File: src/rtl/alu_seq_unit_if.sv
// ----------------------------------------------------------------------------
// alu_seq_unit_if
// Request/response bundle between the EX-stage operand mux and alu_seq_unit.
//
// Signals:
//   in_valid / in_ready      request handshake (accept = in_valid & in_ready)
//   ALUop, funct3,
//   funct7_30, funct7_0      decode fields taken from the instruction word
//   op_a, op_b               operands (shift amount lives in op_b low bits)
//   out_valid / out_ready    result handshake (retire = out_valid & out_ready)
//   result, zero, illegal    registered result and its flags
//
// Modports:
//   master  the side that issues operations and consumes results
//   slave   the execution unit
// ----------------------------------------------------------------------------
interface alu_seq_unit_if #(
    parameter int XLEN = 32
);
    logic            in_valid;
    logic            in_ready;
    logic [1:0]      ALUop;
    logic [2:0]      funct3;
    logic            funct7_30;
    logic            funct7_0;
    logic [XLEN-1:0] op_a;
    logic [XLEN-1:0] op_b;
    logic            out_valid;
    logic            out_ready;
    logic [XLEN-1:0] result;
    logic            zero;
    logic            illegal;

    modport master (
        output in_valid, ALUop, funct3, funct7_30, funct7_0, op_a, op_b, out_ready,
        input  in_ready, out_valid, result, zero, illegal
    );

    modport slave (
        input  in_valid, ALUop, funct3, funct7_30, funct7_0, op_a, op_b, out_ready,
        output in_ready, out_valid, result, zero, illegal
    );
endinterface

File: src/rtl/alu_seq_unit.sv
// ----------------------------------------------------------------------------
// alu_seq_unit
// Sequential RV32I integer execution unit for the EX stage of the multi-cycle
// core. Decodes ALUop/funct3/funct7 and executes the integer op set behind a
// valid/ready handshake on both sides. Simple ops finish in one cycle; shifts
// iterate SHAMT_STEP bits per cycle.
//
// Parameters:
//   XLEN        datapath width (power of 2, >= 8)
//   SHAMT_STEP  bits shifted per cycle (power of 2, 1..XLEN)
//
// Ports:
//   clk    rising-edge clock
//   rst_n  asynchronous active-low reset
//   bus    alu_seq_unit_if slave modport (request, operands, result, flags)
//
// Optional feature:
//   ALU_SEQ_MUL_EN  when defined, ALUop=10/funct7_0=1/funct3=000 is MUL,
//                   computed by a radix-2 shift-add loop (XLEN+1 cycles).
//                   When undefined every M-extension encoding is illegal.
// ----------------------------------------------------------------------------
module alu_seq_unit #(
    parameter int XLEN       = 32,
    parameter int SHAMT_STEP = 1
) (
    input logic           clk,
    input logic           rst_n,
    alu_seq_unit_if.slave bus
);

    localparam int SHW = $clog2(XLEN);
    // One extra bit so the counter can hold XLEN itself (MUL count, STEP=XLEN)
    localparam int CW  = SHW + 1;
    localparam logic [CW-1:0] STEP_C = CW'(SHAMT_STEP);
`ifdef ALU_SEQ_MUL_EN
    localparam logic [CW-1:0] XLEN_C = CW'(XLEN);
`endif

`ifdef ALU_SEQ_MUL_EN
    typedef enum logic [1:0] {S_IDLE, S_SHIFT, S_DONE, S_MUL} state_t;
`else
    typedef enum logic [1:0] {S_IDLE, S_SHIFT, S_DONE} state_t;
`endif

    typedef enum logic [3:0] {
        OP_ADD, OP_SUB, OP_SLL, OP_SLT, OP_SLTU, OP_XOR,
        OP_SRL, OP_SRA, OP_OR, OP_AND, OP_MUL, OP_ILL
    } op_t;

    state_t          state_q, state_d;
    op_t             op_q, op_d;
    op_t             op_dec;
    logic [XLEN-1:0] shift_q, shift_d;
    logic [CW-1:0]   rem_q, rem_d;
    logic [XLEN-1:0] result_q, result_d;
    logic            zero_q, zero_d;
    logic            illegal_q, illegal_d;
`ifdef ALU_SEQ_MUL_EN
    logic [XLEN-1:0] acc_q, acc_d;
    logic [XLEN-1:0] mplier_q, mplier_d;
    logic [XLEN-1:0] mul_sum;
`endif

    logic [XLEN-1:0] simple_res;
    logic [XLEN-1:0] shift_next;
    logic [CW-1:0]   step;
    logic            in_ready;
    logic            out_valid;
    logic            accept;
    logic            retire;

    assign in_ready      = (state_q == S_IDLE) | ((state_q == S_DONE) & bus.out_ready);
    assign out_valid     = (state_q == S_DONE);
    assign bus.in_ready  = in_ready;
    assign bus.out_valid = out_valid;
    assign bus.result    = result_q;
    assign bus.zero      = zero_q;
    assign bus.illegal   = illegal_q;

    // ALUop 11 (I-type) only honours funct7_30 for SRAI; ADDI ignores it.
    always_comb begin
        op_dec = OP_ILL;
        case (bus.ALUop)
            2'b00: op_dec = OP_ADD;
            2'b01: op_dec = OP_SUB;
            default: begin
                case (bus.funct3)
                    3'b000:  op_dec = (bus.ALUop == 2'b10 && bus.funct7_30) ? OP_SUB : OP_ADD;
                    3'b001:  op_dec = OP_SLL;
                    3'b010:  op_dec = OP_SLT;
                    3'b011:  op_dec = OP_SLTU;
                    3'b100:  op_dec = OP_XOR;
                    3'b101:  op_dec = bus.funct7_30 ? OP_SRA : OP_SRL;
                    3'b110:  op_dec = OP_OR;
                    default: op_dec = OP_AND;
                endcase
                if (bus.ALUop == 2'b10 && bus.funct7_0) begin
`ifdef ALU_SEQ_MUL_EN
                    op_dec = (bus.funct3 == 3'b000) ? OP_MUL : OP_ILL;
`else
                    op_dec = OP_ILL;
`endif
                end
            end
        endcase
    end

    // Single-cycle results; shifts land here only when shamt is zero.
    always_comb begin
        simple_res = '0;
        case (op_dec)
            OP_ADD:  simple_res = bus.op_a + bus.op_b;
            OP_SUB:  simple_res = bus.op_a - bus.op_b;
            OP_SLT:  simple_res = {{(XLEN-1){1'b0}}, ($signed(bus.op_a) < $signed(bus.op_b))};
            OP_SLTU: simple_res = {{(XLEN-1){1'b0}}, (bus.op_a < bus.op_b)};
            OP_XOR:  simple_res = bus.op_a ^ bus.op_b;
            OP_OR:   simple_res = bus.op_a | bus.op_b;
            OP_AND:  simple_res = bus.op_a & bus.op_b;
            OP_SLL, OP_SRL, OP_SRA: simple_res = bus.op_a;
            default: simple_res = '0;
        endcase
    end

    // Last step may be shorter than SHAMT_STEP.
    assign step = (rem_q < STEP_C) ? rem_q : STEP_C;

    always_comb begin
        shift_next = shift_q;
        case (op_q)
            OP_SLL:  shift_next = shift_q << step;
            OP_SRL:  shift_next = shift_q >> step;
            OP_SRA:  shift_next = XLEN'($signed(shift_q) >>> step);
            default: shift_next = shift_q;
        endcase
    end

`ifdef ALU_SEQ_MUL_EN
    // shift_q doubles as the left-shifting multiplicand while in S_MUL.
    assign mul_sum = mplier_q[0] ? (acc_q + shift_q) : acc_q;
`endif

    // Next-state and datapath update. A launch in the accept cycle overrides
    // whatever the current state would do, which is how DONE chains directly
    // into a new operation while retiring the old result.
    always_comb begin
        state_d   = state_q;
        op_d      = op_q;
        shift_d   = shift_q;
        rem_d     = rem_q;
        result_d  = result_q;
        zero_d    = zero_q;
        illegal_d = illegal_q;
`ifdef ALU_SEQ_MUL_EN
        acc_d     = acc_q;
        mplier_d  = mplier_q;
`endif
        accept = bus.in_valid & in_ready;
        retire = out_valid & bus.out_ready;

        case (state_q)
            S_SHIFT: begin
                shift_d = shift_next;
                rem_d   = rem_q - step;
                if (rem_q == step) begin
                    state_d   = S_DONE;
                    result_d  = shift_next;
                    zero_d    = (shift_next == '0);
                    illegal_d = 1'b0;
                end
            end
`ifdef ALU_SEQ_MUL_EN
            S_MUL: begin
                acc_d    = mul_sum;
                shift_d  = shift_q << 1;
                mplier_d = mplier_q >> 1;
                rem_d    = rem_q - 1'b1;
                if (rem_q == 1) begin
                    state_d   = S_DONE;
                    result_d  = mul_sum;
                    zero_d    = (mul_sum == '0);
                    illegal_d = 1'b0;
                end
            end
`endif
            S_DONE: begin
                if (retire) state_d = S_IDLE;
            end
            default: ;
        endcase

        if (accept) begin
            op_d    = op_dec;
            shift_d = bus.op_a;
            rem_d   = {1'b0, bus.op_b[SHW-1:0]};
            if ((op_dec == OP_SLL || op_dec == OP_SRL || op_dec == OP_SRA) &&
                (bus.op_b[SHW-1:0] != '0)) begin
                state_d = S_SHIFT;
`ifdef ALU_SEQ_MUL_EN
            end else if (op_dec == OP_MUL) begin
                state_d  = S_MUL;
                acc_d    = '0;
                mplier_d = bus.op_b;
                rem_d    = XLEN_C;
`endif
            end else begin
                state_d   = S_DONE;
                result_d  = simple_res;
                zero_d    = (simple_res == '0);
                illegal_d = (op_dec == OP_ILL);
            end
        end
    end

    // State and datapath registers; reset aborts any operation in flight.
    always_ff @(posedge clk or negedge rst_n) begin
        if (!rst_n) begin
            state_q   <= S_IDLE;
            op_q      <= OP_ADD;
            shift_q   <= '0;
            rem_q     <= '0;
            result_q  <= '0;
            zero_q    <= 1'b0;
            illegal_q <= 1'b0;
        end else begin
            state_q   <= state_d;
            op_q      <= op_d;
            shift_q   <= shift_d;
            rem_q     <= rem_d;
            result_q  <= result_d;
            zero_q    <= zero_d;
            illegal_q <= illegal_d;
        end
    end

`ifdef ALU_SEQ_MUL_EN
    always_ff @(posedge clk or negedge rst_n) begin
        if (!rst_n) begin
            acc_q    <= '0;
            mplier_q <= '0;
        end else begin
            acc_q    <= acc_d;
            mplier_q <= mplier_d;
        end
    end
`endif

endmodule

File: src/flat_wrapper.sv
// flat-port wrapper written by rule: the top's interface ports become plain ports
module alu_seq_unit_flat 
#(
    parameter int XLEN       = 32,
    parameter int SHAMT_STEP = 1
)
  (clk, rst_n, bus_in_valid, bus_ALUop, bus_funct3, bus_funct7_30, bus_funct7_0, bus_op_a, bus_op_b, bus_out_ready, bus_in_ready, bus_out_valid, bus_result, bus_zero, bus_illegal);
  alu_seq_unit_if #(.XLEN(XLEN)) bus_i ();
  input logic clk;
  input logic rst_n;
  input wire logic [$bits(bus_i.in_valid)-1:0] bus_in_valid;
  input wire logic [$bits(bus_i.ALUop)-1:0] bus_ALUop;
  input wire logic [$bits(bus_i.funct3)-1:0] bus_funct3;
  input wire logic [$bits(bus_i.funct7_30)-1:0] bus_funct7_30;
  input wire logic [$bits(bus_i.funct7_0)-1:0] bus_funct7_0;
  input wire logic [$bits(bus_i.op_a)-1:0] bus_op_a;
  input wire logic [$bits(bus_i.op_b)-1:0] bus_op_b;
  input wire logic [$bits(bus_i.out_ready)-1:0] bus_out_ready;
  output wire logic [$bits(bus_i.in_ready)-1:0] bus_in_ready;
  output wire logic [$bits(bus_i.out_valid)-1:0] bus_out_valid;
  output wire logic [$bits(bus_i.result)-1:0] bus_result;
  output wire logic [$bits(bus_i.zero)-1:0] bus_zero;
  output wire logic [$bits(bus_i.illegal)-1:0] bus_illegal;
  assign bus_i.in_valid = bus_in_valid;
  assign bus_i.ALUop = bus_ALUop;
  assign bus_i.funct3 = bus_funct3;
  assign bus_i.funct7_30 = bus_funct7_30;
  assign bus_i.funct7_0 = bus_funct7_0;
  assign bus_i.op_a = bus_op_a;
  assign bus_i.op_b = bus_op_b;
  assign bus_i.out_ready = bus_out_ready;
  assign bus_in_ready = bus_i.in_ready;
  assign bus_out_valid = bus_i.out_valid;
  assign bus_result = bus_i.result;
  assign bus_zero = bus_i.zero;
  assign bus_illegal = bus_i.illegal;
  alu_seq_unit #(.XLEN(XLEN), .SHAMT_STEP(SHAMT_STEP)) u_core (.clk(clk), .rst_n(rst_n), .bus(bus_i));
endmodule
File: config.mk
export PLATFORM = ihp-sg13g2
export DESIGN_NAME = alu_seq_unit_flat
export DESIGN_NICKNAME = d
export VERILOG_FILES = /design/src/rtl/alu_seq_unit_if.sv /design/src/rtl/alu_seq_unit.sv /design/src/flat_wrapper.sv
export SDC_FILE = /design/constraint.sdc
export NUM_CORES = 1
export LEC_CHECK = 0
export BUFFER_PORTS_ARGS = -buffer_cell sg13g2_buf_2
export CAP_MARGIN = 10
export CORE_MARGIN = 20
export CORE_UTILIZATION = 41
export DETAILED_ROUTE_END_ITERATION = 16
export GPL_ROUTABILITY_DRIVEN = 0
export PLACE_DENSITY = 0.62
export SYNTH_ARGS = -nofsm -noshare
export SYNTH_HDL_FRONTEND = slang
export SYNTH_SLANG_ARGS = --single-unit
File: constraint.sdc
create_clock -name clk -period 3.1 [get_ports clk]
set_clock_uncertainty 0.1 [all_clocks]
set_input_delay 0.465 -clock clk [delete_from_list [all_inputs] [get_ports clk]]
set_output_delay 0.465 -clock clk [all_outputs]
set_load 0.02 [all_outputs]
Word-level counts from Yosys, hierarchy flattened
Index checks and enable logic that the tools add are counted.
Widths: inputs -> output; s select.
{"block": "totals", "register_bits": 78, "output_inout_bits": 36}
{"block": "classes", "n_addsub": 3, "n_lt_le_gt_ge": 3, "eq_ne": 26, "n_shift": 3, "muxes": 29, "bitwise": 6, "n_reduce_logical": 16}
{"operator": "$pmux 32 s8", "count": 1}
{"operator": "$mux 32", "count": 6}
{"operator": "$pmux 32 s3", "count": 1}
{"operator": "$logic_not 32->1", "count": 2}
{"operator": "$lt 32x32->1", "count": 2}
{"operator": "$add 32x32->32", "count": 1}
{"operator": "$and 32x32->32", "count": 1}
{"operator": "$or 32x32->32", "count": 1}
{"operator": "$shl 32x6->32", "count": 1}
{"operator": "$shr 32x6->32", "count": 1}
{"operator": "$sshr 32x6->32", "count": 1}
{"operator": "$sub 32x32->32", "count": 1}
{"operator": "$xor 32x32->32", "count": 1}
{"operator": "$pmux 4 s7", "count": 1}
{"operator": "$eq 4x3->1 const B", "count": 6}
{"operator": "$mux 6", "count": 3}
{"operator": "$eq 4x2->1 const B", "count": 3}
{"operator": "$eq 4x4->1 const B", "count": 3}
{"operator": "$mux 1", "count": 10}
{"operator": "$eq 3x3->1 const B", "count": 3}
{"operator": "$mux 2", "count": 4}
{"operator": "$pmux 4 s2", "count": 1}
{"operator": "$eq 3x2->1 const B", "count": 2}
{"operator": "$eq 6x6->1", "count": 1}
{"operator": "other kinds (22)", "count": 29}

Longest topological paths before layout
Gate-level depths: netlist (run 1).
{"block": "logic_depth", "ltp_word": 12, "depth_mapped": 22}

Worst setup path before layout (run 1)
OpenSTA, ideal clock, no wires.
{"block": "synth_timing", "path_kind": "input -> register", "startpoint": "input bus_op_b[5]", "endpoint": "register u_core.zero_q, in the netlist u_core.bus.zero", "setup_ns": 0.129, "arrival_time_ns": 2.998, "required_ns": 2.871, "setup_slack_ns": -0.127, "stages": 21, "path_buffers": 3, "cell_sequence": "buf_1 or2_1 buf_4 a221oi_1 o21ai_1 a21o_1 a221oi_1 or3_1 buf_1 a21oi_1 a221oi_1 a221oi_1 nor2_1 nor3_1 nand2b_1 mux4_1 nor4_1 nand4_1 nor4_2 nand4_1 o21ai_1"}
{"block": "synth_via", "elab_chain_cells": 5}
{"item": "start: declaration", "line_no": "flat_wrapper.sv:17", "text": "input wire logic [$bits(bus_i.op_b)-1:0] bus_op_b;"}
{"item": "$sub 32x32->32 (tied with other cells)", "line_no": "alu_seq_unit.sv:113", "text": "OP_SUB: simple_res = bus.op_a - bus.op_b;"}
{"item": "$pmux 32 s8 *", "line_no": "alu_seq_unit.sv:111", "text": "case (op_dec)"}
{"item": "$logic_not 32->1 *", "line_no": "alu_seq_unit.sv:208", "text": "zero_d = (simple_res == '0);"}
{"item": "$mux 1 *", "line_no": "alu_seq_unit.sv:195", "text": "if ((op_dec == OP_SLL || op_dec == OP_SRL || op_dec == OP_SRA) &&"}
{"item": "$mux 1 *", "line_no": "alu_seq_unit.sv:191", "text": "if (accept) begin"}
{"item": "named net u_core.zero_d", "line_no": "alu_seq_unit.sv:56", "text": "logic zero_q, zero_d;"}
{"item": "end signal: assignment", "line_no": "alu_seq_unit.sv:230", "text": "zero_q <= zero_d;"}
{"item": "end: declaration", "line_no": "alu_seq_unit.sv:56"}
Mark *: on every way through the listed nets, which the timed path passes. The rest lies on a longest branch.
A chain may end at the register's enable or synchronous reset.

Worst setup path in the final report (run 1)
{"block": "layout_timing", "startpoint": "input bus_op_a[0]", "endpoint": "register u_core.zero_q, in the netlist u_core.bus.zero"}
{"block": "layout_via", "elab_chain_cells": 5}
{"item": "start: declaration", "line_no": "flat_wrapper.sv:16", "text": "input wire logic [$bits(bus_i.op_a)-1:0] bus_op_a;"}
{"item": "$sub 32x32->32 (tied with other cells)", "line_no": "alu_seq_unit.sv:113"}
{"item": "$pmux 32 s8 *", "line_no": "alu_seq_unit.sv:111"}
{"item": "$logic_not 32->1 *", "line_no": "alu_seq_unit.sv:208"}
{"item": "$mux 1 *", "line_no": "alu_seq_unit.sv:195"}
{"item": "$mux 1 *", "line_no": "alu_seq_unit.sv:191"}
{"item": "named net u_core.zero_d", "line_no": "alu_seq_unit.sv:56"}
Marked as above.

==> summary.md, run 1 <==
| Metric | Value |
|---|---|
| DIE WIDTH | `roughly 250 um` |
| Setup Crit Path Kind | `primary input to flip-flop` |
| Max Fanout on Critical Path | `6` |
| CTS Buffer Depth | `2` |
| CTS Hold Bufs | `0` |
| Largest cells by area after synthesis | `dfrbpq_1 21%, o21ai_1 11%, a21oi_1 7.3%` |
| Final HPWL from detailed placement | `47.2 mm` |
| First-pass DRT Iterations | `5` |
| Worst path required time | `3.16 ns` |
| Fraction of layout cells with a size suffix above 1 | `12.3%` |
| # Taps | `0` |
| Routed len/inst | `between 20 and 30 um` |
| Worst Hold Class | `flip-flop to flip-flop` |
| Starting Density | `42.0%` |
| Reg clk slew, reported paths | `0.03 ns` |
| Core area | `42,400 um^2` |
| RSZ-0062 raised after global routing | `true` |
| Pin count of the biggest net entering global routing | `17` |
| Filler cells | `~2,700` |
| Top layer in use | `Metal5` |
| Storage element area | `3820 um^2` |
| Total power draw | `6190 uW` |
| Most common cell in the synthesized netlist | `o21ai_1` |
| Area of the die | `61,700 um^2` |
| Via count | `13,200` |
| Antenna Diode Count | `0` |
| Arr. time, crit path | `about 3.5 ns` |
| Nets | `between 2,000 and 2,500` |
| Setup ws final | `-0.325 ns` |
| Setup-failing EPs final | `7` |
| Max-Slew Margin vs Limit | `84.0%` |
| Most frequent cells after synthesis | `208 x o21ai_1, 164 x nor2_1, 143 x a21oi_1, 143 x nand2_1, 118 x buf_1` |
| CTS Buf Count | `17` |
| Fin util | `51.6%` |
| First-pass GRT wire length | `85.3 mm` |
| Vias in the first global route | `12,700` |
| YS warnings | `1` |
| Worst-skew pair later-pin latency | `0.31 ns` |
| Register area share after synthesis | `between 20% and 30%` |
| Peak supply drop | `0.00528 V` |
| Failing checks | `fanout limit, setup timing` |
| Metal4 wire length | `4.27 mm` |
| Post-Synthesis Cells | `1,544` |
| Clk sink count | `slightly below 80` |
| Worst-margin pin slew | `0.401 ns` |
| Mean Syn Cell Area | `11.5 um^2` |
| Synth Net Count | `1,619` |
| Row cnt | `54` |
| # Max-Cap Violations | `0` |
| GR Overflow Total | `0` |
| Max-fanout violation count | `1` |
| Initial DRC Count | `1,001` |
| Pwr dens | `283 nW/um^2` |
| Multi-input logic area | `approximately 12,000 um^2` |
| Post-synth top area share | `21.5%` |
| DIE HEIGHT | `248 um` |
| Top FF cell, synth | `dfrbpq_1` |
| Number of remaining DRC errors | `0` |
| Vias per cell | `around 6.7` |
| Metal3 wire length | `between 20 and 30 mm` |
| Tmin final | `3.43 ns` |
| Lkg Pwr | `1.37 uW` |
| Syn-to-layout area delta | `22.8%` |
| Status | `finished, violations left` |
| GRT Total Usage | `between 10% and 20%` |
| Root Buffer | `buf_8` |
| Initial antenna violation count | `0` |
| IO buf count | `110` |
| Final Hold Fails | `0` |
| Startpoint Class | `primary input` |
| DRT Metal2 WL | `approximately 25 mm` |
| Final worst-path cycle share | `110%` |
| Final setup TNS | `-1.34 ns` |
| I/O pins | `111` |
| CTS tree | `done` |
| Unique cell type count in the Yosys netlist | `43` |
| Mapped Area | `around 18,000 um^2` |
| Synthesized flop and latch total | `approximately 80` |
| Max Slew Vio Count | `0` |
| ANT nets after route | `0` |
| Setup crit end kind | `flip-flop` |
| Synth area leader | `dfrbpq_1` |
| # H-tree levels | `4` |
| Maximum clock rate | `0.292 GHz` |
| Final wirelength | `about 57 mm` |
power breakdown:
group / switching (uW) / total [uW] / internal [uW]
sequential: 297 / 2320 / 2020
clock: 331 / 1110 / 774
combinational: 1710 / 2760 / 1050
metrics by stage:
stage | instances | area (um^2) | hold WS [ns] | setup WS (ns)
after floorplan | 1544 | 17900 | 0.159 | -0.00911
after global placement | 1935 | 20700 | 0.175 | -0.545
after detailed placement | 1935 | 20700 | 0.177 | -0.605
after CTS | 1973 | 21700 | 0.186 | -0.177
after global routing | 1990 | 21900 | 0.210 | -0.553
final | 1990 | 21900 | 0.186 | -0.325
cells by family after synthesis:
family / count (synthesis) / share of synthesized area (%)
and+or+nand+nor: 649 / 31.7
AOI/OAI and AO/OA: 543 / 31.2
buffers and inverters: 222 / 10.9
DFF: 78 / 21.5
xor gates and xnor gates: 31 / 2.53
muxes: 21 / 2.27
registers in the layout (all words and copies together), names as in the netlist:
register and count:
u_core.rem_q 6, u_core.bus.illegal 1, u_core.state_q 2, u_core.op_q 4, u_core.shift_q 32, u_core.bus.result 32
u_core.bus.zero 1
path summary, 6_finish.rpt:
path	startpoint	to	slack, ns	depth (start not counted)
worst min-delay path	u_core.bus.illegal	u_core.bus.illegal	0.19	2
worst max register to register	u_core.rem_q[3]	u_core.bus.zero	0.40	14
worst max-delay path	bus_op_a[0]	u_core.bus.zero	-0.33	23
min in group asynchronous	rst_n	u_core.rem_q[0]	0.27	1
worst min register to register	u_core.bus.illegal	u_core.bus.illegal	0.19	2
max in group asynchronous	rst_n	u_core.bus.result[31]	1.78	4
layer usage:
| layer | track usage [%] | vias up |
|---|---|---|
| Metal3 | 20.2 | 632 |
| Metal5 | 0 | - |
| Metal4 | 0.666 | 23 |
| Metal1 | - | 6484 |
| Metal2 | 27.1 | 6100 |
timing repair:
action                     CTS  global route
setup buffers               20            21
pin swaps                   42            41
resized for setup           15            20
setup endpoints to repair    7            11
worst max-delay path, stage by stage:
cell	delay, ns
buf_2	0.06
buf_2	0.11
and2_1	0.11
a221oi_1	0.09
o21ai_1	0.11
buf_2	0.14
a221oi_1	0.11
buf_2	0.12
nor3_2	0.15
buf_2	0.13
nor4_2	0.05
o21ai_1	0.14
nand2_2	0.11
a221oi_1	0.31
a221oi_1	0.12
or2_1	0.13
a22oi_1	0.11
a221oi_1	0.10
nor4_1	0.25
nand4_1	0.22
nor4_2	0.15
nand4_1	0.11
o21ai_1	0.10
cell type report:
type	instances	share of cell area [%]
Clock buffer	17	3.42
Clock inverter	2	0.0498
Inverter	68	1.78
Timing Repair Buffer	581	21.5
Multi-Input combinational cell	1244	55.8
Sequential cell	78	17.5
cells in the final DEF (no fill, tap or decap), types with 17 or more instances in the layout:
cell type,instances
nand4_1,33
a22oi_1,106
nand3_1,41
nor2b_1,63
o21ai_1,208
nor2_1,159
a21oi_1,136
buf_16,17
and2_1,32
inv_1,65
xnor2_1,18
mux2_1,18
a221oi_1,69
nand2b_1,29
buf_1,404
buf_2,165
or2_1,22
nand2_1,141
dfrbpq_1,78
nor3_1,47
No activity file was read; power rests on OpenSTA's default activity.
==> inputs of run 2 (changes only) <==
Settings changed: RECOVER_POWER set to 25.
==> summary.md, run 2 (synthesized netlist as in run 1, its figures left out) <==
| Metric | Value |
|---|---|
| Status | `finished, violations left` |
| Failing checks | `fanout limit, setup timing` |
| Routed len/inst | `28.4 um` |
| First-pass DRT Iterations | `5` |
| Initial antenna violation count | `0` |
| End of the worst register-to-register path | `u_core.bus.zero` |
| Core area | `42,400 um^2` |
| ANT nets after route | `0` |
| Setup crit end kind | `flip-flop` |
| Antenna Diode Count | `0` |
| Sequential Power Share | `37.5%` |
| Placement Setup Slack | `-0.605 ns` |
| Setup-failing EPs final | `7` |
| Maximum clock rate | `0.292 GHz` |
| # Max-Cap Violations | `0` |
| # H-tree levels | `4` |
| Clk sink count | `78` |
| I/O pins | `111` |
| Storage element area | `3820 um^2` |
| Hold_sp | `u_core.bus.illegal` |
| Via count | `between 10,000 and 15,000` |
| Area of the die | `61,700 um^2` |
| Number of remaining DRC errors | `0` |
| Reg clk slew, reported paths | `0.03 ns` |
| Max-Slew Margin vs Limit | `84.0%` |
| Final HPWL from detailed placement | `47.2 mm` |
| Worst-path cell chain | `buf_2 -> buf_2 -> and2_1 -> a221oi_1 -> o21ai_1 -> buf_2 -> a221oi_1 -> buf_2 -> nor3_2 -> buf_2 -> nor4_2 -> o21ai_1 -> nand2_2 -> a221oi_1 -> a221oi_1 -> or2_1 -> a22oi_1 -> a221oi_1 -> nor4_1 -> nand4_1 -> nor4_2 -> nand4_1 -> o21ai_1` |
| Most common cell after layout, fill and taps aside | `buf_1` |
| Worst path required time | `3.16 ns` |
| Placed Instances | `just under 2,000` |
| Lkg Pwr | `1.37 uW` |
| DIE WIDTH | `about 250 um` |
| Tmin final | `around 3.4 ns` |
| Row cnt | `54` |
| CP max stage cell | `a221oi_1` |
| Pwr dens | `approximately 280 nW/um^2` |
| DIE HEIGHT | `248 um` |
| GRT Total Usage | `11.8%` |
| Most frequent cells in the layout | `405 x buf_1, 208 x o21ai_1, 164 x buf_2, 159 x nor2_1, 141 x nand2_1` |
| Worst Hold Path EP | `u_core.bus.illegal` |
| GR Overflow Total | `0` |
| Sw frac | `a little under two fifths` |
| # Taps | `0` |
| Final Hold Fails | `0` |
| IO buf count | `110` |
| CTS Buffer Depth | `2` |
| Initial DRC Count | `998` |
| Int Power | `3850 uW` |
| Multi-input logic area | `12,200 um^2` |
| Comb pwr share | `44.6%` |
| Vias per cell | `6.66` |
| Max-fanout violation count | `1` |
| Filler cells | `2,688` |
| Worst Hold Class | `flip-flop to flip-flop` |
| Arr. time, crit path | `3.49 ns` |
| Fin util | `51.6%` |
| Setup ws final | `-0.327 ns` |
| Root Buffer | `buf_8` |
| Syn-to-layout area delta | `22.8%` |
| Final Non-Filler Cells | `1,990` |
| FF-to-FF path depth | `14` |
| NetSw | `2330 uW` |
| Reg-to-Reg Start | `u_core.rem_q[3]` |
| Max incr delay on CP | `0.31 ns` |
| Peak supply drop | `0.00528 V` |
| Fraction of layout cells with a size suffix above 1 | `between 10% and 20%` |
| Hold Path Depth | `2` |
| Final hold slack | `0.186 ns` |
| Max Fanout on Critical Path | `6` |
| CTS Buf Count | `17` |
| Setup Crit Path Kind | `primary input to flip-flop` |
| First-pass GRT wire length | `85.3 mm` |
| Final wirelength | `56.5 mm` |
| Worst-margin pin slew | `0.401 ns` |
| CTS tree | `done` |
| Nets | `2,065` |
| Pin count of the biggest net entering global routing | `17` |
| RSZ-0062 raised after global routing | `true` |
| Startpoint Class | `primary input` |
| Flop-to-flop setup slack | `about 0.4 ns` |
| Vias in the first global route | `~13,000` |
| Worst-skew pair later-pin latency | `0.31 ns` |
| Starting Density | `42.0%` |
| Final worst-path cycle share | `111%` |
| Clock share of power | `roughly 18%` |
| Max Slew Vio Count | `0` |
## run 2: cell count changes in the layout (fill, tap and decap cells not counted)
| cell | previous run | this run |
|---|---|---|
| buf_1 | 404 | 405 |
| buf_2 | 165 | 164 |
## run 2: worst max path at each step
stage	startpoint	to	slack (ns)	cells after the start
2_1_floorplan	bus_op_b[5]	u_core.bus.zero	-0.009	21
3_3_place_gp	bus_op_b[1]	u_core.bus.zero	-0.54	21
3_5_place_dp	bus_op_b[1]	u_core.bus.zero	-0.61	21
4_1_cts	bus_op_b[1]	u_core.bus.zero	-0.18	22
5_1_grt	bus_op_a[0]	u_core.bus.zero	-0.55	23
6_report	bus_op_a[0]	u_core.bus.zero	-0.33	23
## run 2: critical path: cells and delay by family
family                 cells  cell delay [ns]
buffers and inverters      5             0.56
AND/OR/NAND/NOR            9             1.28
AO/OA/AOI/OAI              9             1.19
## run 2: area by class of cell
class | count | share of cell area, %
flip-flops and latches | 78 | 17.5
multi-input cells | 1244 | 55.8
clock buffers | 17 | 3.43
repair buffers | 581 | 21.5
clock inverters | 2 | 0.0498
inverters | 68 | 1.78
## run 2: timing repair
action | CTS | global route
endpoints found under the setup margin | 7 | 11
resized for setup | 15 | 20
hold buffers | 0 | 0
pin swaps | 42 | 41
setup buffers | 20 | 21
## run 2: power by group through the flow
| stage | logic [uW] | clock network [uW] | registers (uW) |
|---|---|---|---|
| 2_1_floorplan | 1680 | 0 | 2310 |
| 6_report | 2760 | 1110 | 2320 |
| 3_5_place_dp | 2660 | 0 | 2320 |
| 3_3_place_gp | 2620 | 0 | 2320 |
| 4_1_cts | 2690 | 1110 | 2310 |
| 5_1_grt | 3020 | 1160 | 2360 |
## run 2: metal layers
metal   track usage (%)  wire [um]  up-vias
Metal5                0        160        -
Metal4            0.666       4280       21
Metal3             20.2      26900      630
Metal2             27.1      25200     6117
Metal1                -          -     6484
## run 2: metrics by stage
step	cell area (um^2)	setup TNS [ns]	power [uW]
final	21900	-1.34	6190
after detailed placement	20700	-4.18	4980
after global routing	21900	-3.25	6550
after floorplan	17900	-0.00911	3990
after global placement	20700	-3.10	4930
after CTS	21700	-0.489	6120
==> inputs of run 3 (changes only) <==
Settings changed: REMOVE_ABC_BUFFERS set to 1.
==> summary.md, run 3 (synthesized netlist as in run 1, its figures left out) <==
| Metric | Value |
|---|---|
| Status | `finished, violations left` |
| Failing checks | `fanout limit, setup timing` |
| Initial antenna violation count | `0` |
| Fin util | `51.9%` |
| Fraction of layout cells with a size suffix above 1 | `between 10% and 20%` |
| Number of remaining DRC errors | `0` |
| # Taps | `0` |
| ANT nets after route | `0` |
| Final HPWL from detailed placement | `46.9 mm` |
| Placed Instances | `1,962` |
| Lkg Pwr | `between 1 and 1.5 uW` |
| CTS tree | `done` |
| Peak supply drop | `0.0100 V` |
| Worst Hold Class | `flip-flop to flip-flop` |
| Max Slew Vio Count | `0` |
| Arr. time, crit path | `3.52 ns` |
| Initial DRC Count | `1,110` |
| First-pass GRT wire length | `between 80 and 90 mm` |
| Pwr dens | `282 nW/um^2` |
| Vias per cell | `6.65` |
| Setup ws final | `-0.356 ns` |
| Setup Crit Path Kind | `primary input to flip-flop` |
| Total power draw | `6200 uW` |
| Final Non-Filler Cells | `about 2,000` |
| Reg clk slew, reported paths | `roughly 0.030 ns` |
| Nets | `about 2,100` |
| Final wirelength | `56.5 mm` |
| Area of the die | `61,700 um^2` |
| Row cnt | `54` |
| Max Fanout on Critical Path | `5` |
| Most common cell after layout, fill and taps aside | `buf_1` |
| DIE HEIGHT | `248 um` |
| Pin count of the biggest net entering global routing | `17` |
| Worst path required time | `~3.2 ns` |
| GRT Total Usage | `around an eighth` |
| Tmin final | `between 3 and 4 ns` |
| CTS Buf Count | `17` |
| Via count | `13,400` |
| Clk sink count | `78` |
| Final Hold Fails | `0` |
| Vias in the first global route | `12,600` |
| Antenna Diode Count | `0` |
| Max-fanout violation count | `1` |
| I/O pins | `approximately 110` |
| IO buf count | `110` |
| RSZ-0062 raised after global routing | `true` |
| Placement Setup Slack | `-0.738 ns` |
| Worst-skew pair later-pin latency | `0.30 ns` |
| CTS Buffer Depth | `2` |
| Design area | `22,000 um^2` |
| Setup crit end kind | `flip-flop` |
| Syn-to-layout area delta | `23.5%` |
| Setup-failing EPs final | `6` |
| # H-tree levels | `4` |
| Most frequent cells in the layout | `429 x buf_1, 208 x o21ai_1, 162 x nor2_1, 161 x buf_2, 141 x nand2_1` |
| First-pass DRT Iterations | `5` |
| Startpoint Class | `primary input` |
| DIE WIDTH | `around 250 um` |
| Maximum clock rate | `0.289 GHz` |
| Root Buffer | `buf_8` |
| Routed len/inst | `28.1 um` |
| Worst-margin pin slew | `0.482 ns` |
| Starting Density | `42.0%` |
| # Max-Cap Violations | `0` |
| Final worst-path cycle share | `111%` |
| Core area | `42,400 um^2` |
| Max-Slew Margin vs Limit | `80.8%` |
| GR Overflow Total | `0` |
| Placed Area | `20,800 um^2` |
run 3: cell count changes in the layout (fill, tap and decap cells not counted), moves of 2 or more:
cell / before / now
a21oi_2: 7 / 3
buf_1: 405 / 429
nor4_2: 7 / 10
a21oi_1: 136 / 140
nor4_1: 16 / 13
nor2_1: 159 / 162
nor2_2: 6 / 3
buf_8: 8 / 6
buf_2: 164 / 161
run 3: repair_timing:
item	in CTS	in global routing
resized for setup	16	21
setup buffers	17	13
setup endpoints to repair	7	9
hold buffers	0	0
pin swaps	36	28
run 3: path summary, 6_finish.rpt:
kind | startpoint | depth (start not counted) | endpoint | slack, ns
worst max-delay path | bus_op_a[2] | 26 | u_core.bus.zero | -0.36
worst min-delay path | u_core.bus.illegal | 2 | u_core.bus.illegal | 0.18
worst max register to register | u_core.rem_q[4] | 14 | u_core.bus.zero | 0.53
worst min register to register | u_core.bus.illegal | 2 | u_core.bus.illegal | 0.18
max in group asynchronous | rst_n | 4 | u_core.bus.result[15] | 1.79
min in group asynchronous | rst_n | 1 | u_core.rem_q[0] | 0.39
run 3: cell type report:
cell class                      instances  area (um^2)
Clock buffer                           17          749
Clock inverter                          2         10.9
Fill cell                            2648        20400
Inverter                               68          390
Multi-Input combinational cell       1244        12200
Sequential cell                        78         3820
Timing Repair Buffer                  601         4810
run 3: worst max-delay path, cell delays in order:
cell and delay [ns]:
buf_2 0.09, buf_1 0.12, a221oi_1 0.09, buf_2 0.11, o21ai_1 0.09, buf_2 0.13, a221oi_1 0.10, buf_2 0.11
nor3_2 0.13, buf_2 0.12, nor4_1 0.04, o21ai_1 0.14, nand2_2 0.11, a221oi_1 0.20, buf_1 0.13, buf_1 0.07
a21oi_1 0.06, o21ai_1 0.16, nand2b_1 0.12, a22oi_1 0.06, o21ai_1 0.18, nand4_1 0.16, buf_2 0.13, nor4_2 0.14
nand4_1 0.12, o21ai_1 0.12
run 3: where the power goes:
group	total, uW	internal (uW)	switching [uW]
logic	2750	1050	1700
clock network	1130	774	353
registers	2320	2020	294
total	6200	3850	2350
run 3: metal layers:
metal	vias to the layer above	wire [um]	global-route usage [%]
Metal1	6532	-	-
Metal4	14	4170	0.538
Metal5	-	131	0
Metal2	6163	26000	28.0
Metal3	653	26200	19.8
run 3: stage by stage:
stage	hold slack, ns	TNS [ns]
2_1_floorplan	0.159	-17.58
3_3_place_gp	0.172	-3.73
3_5_place_dp	0.174	-4.26
4_1_cts	0.183	-0.382
5_1_grt	0.205	-2.08
6_report	0.181	-0.991
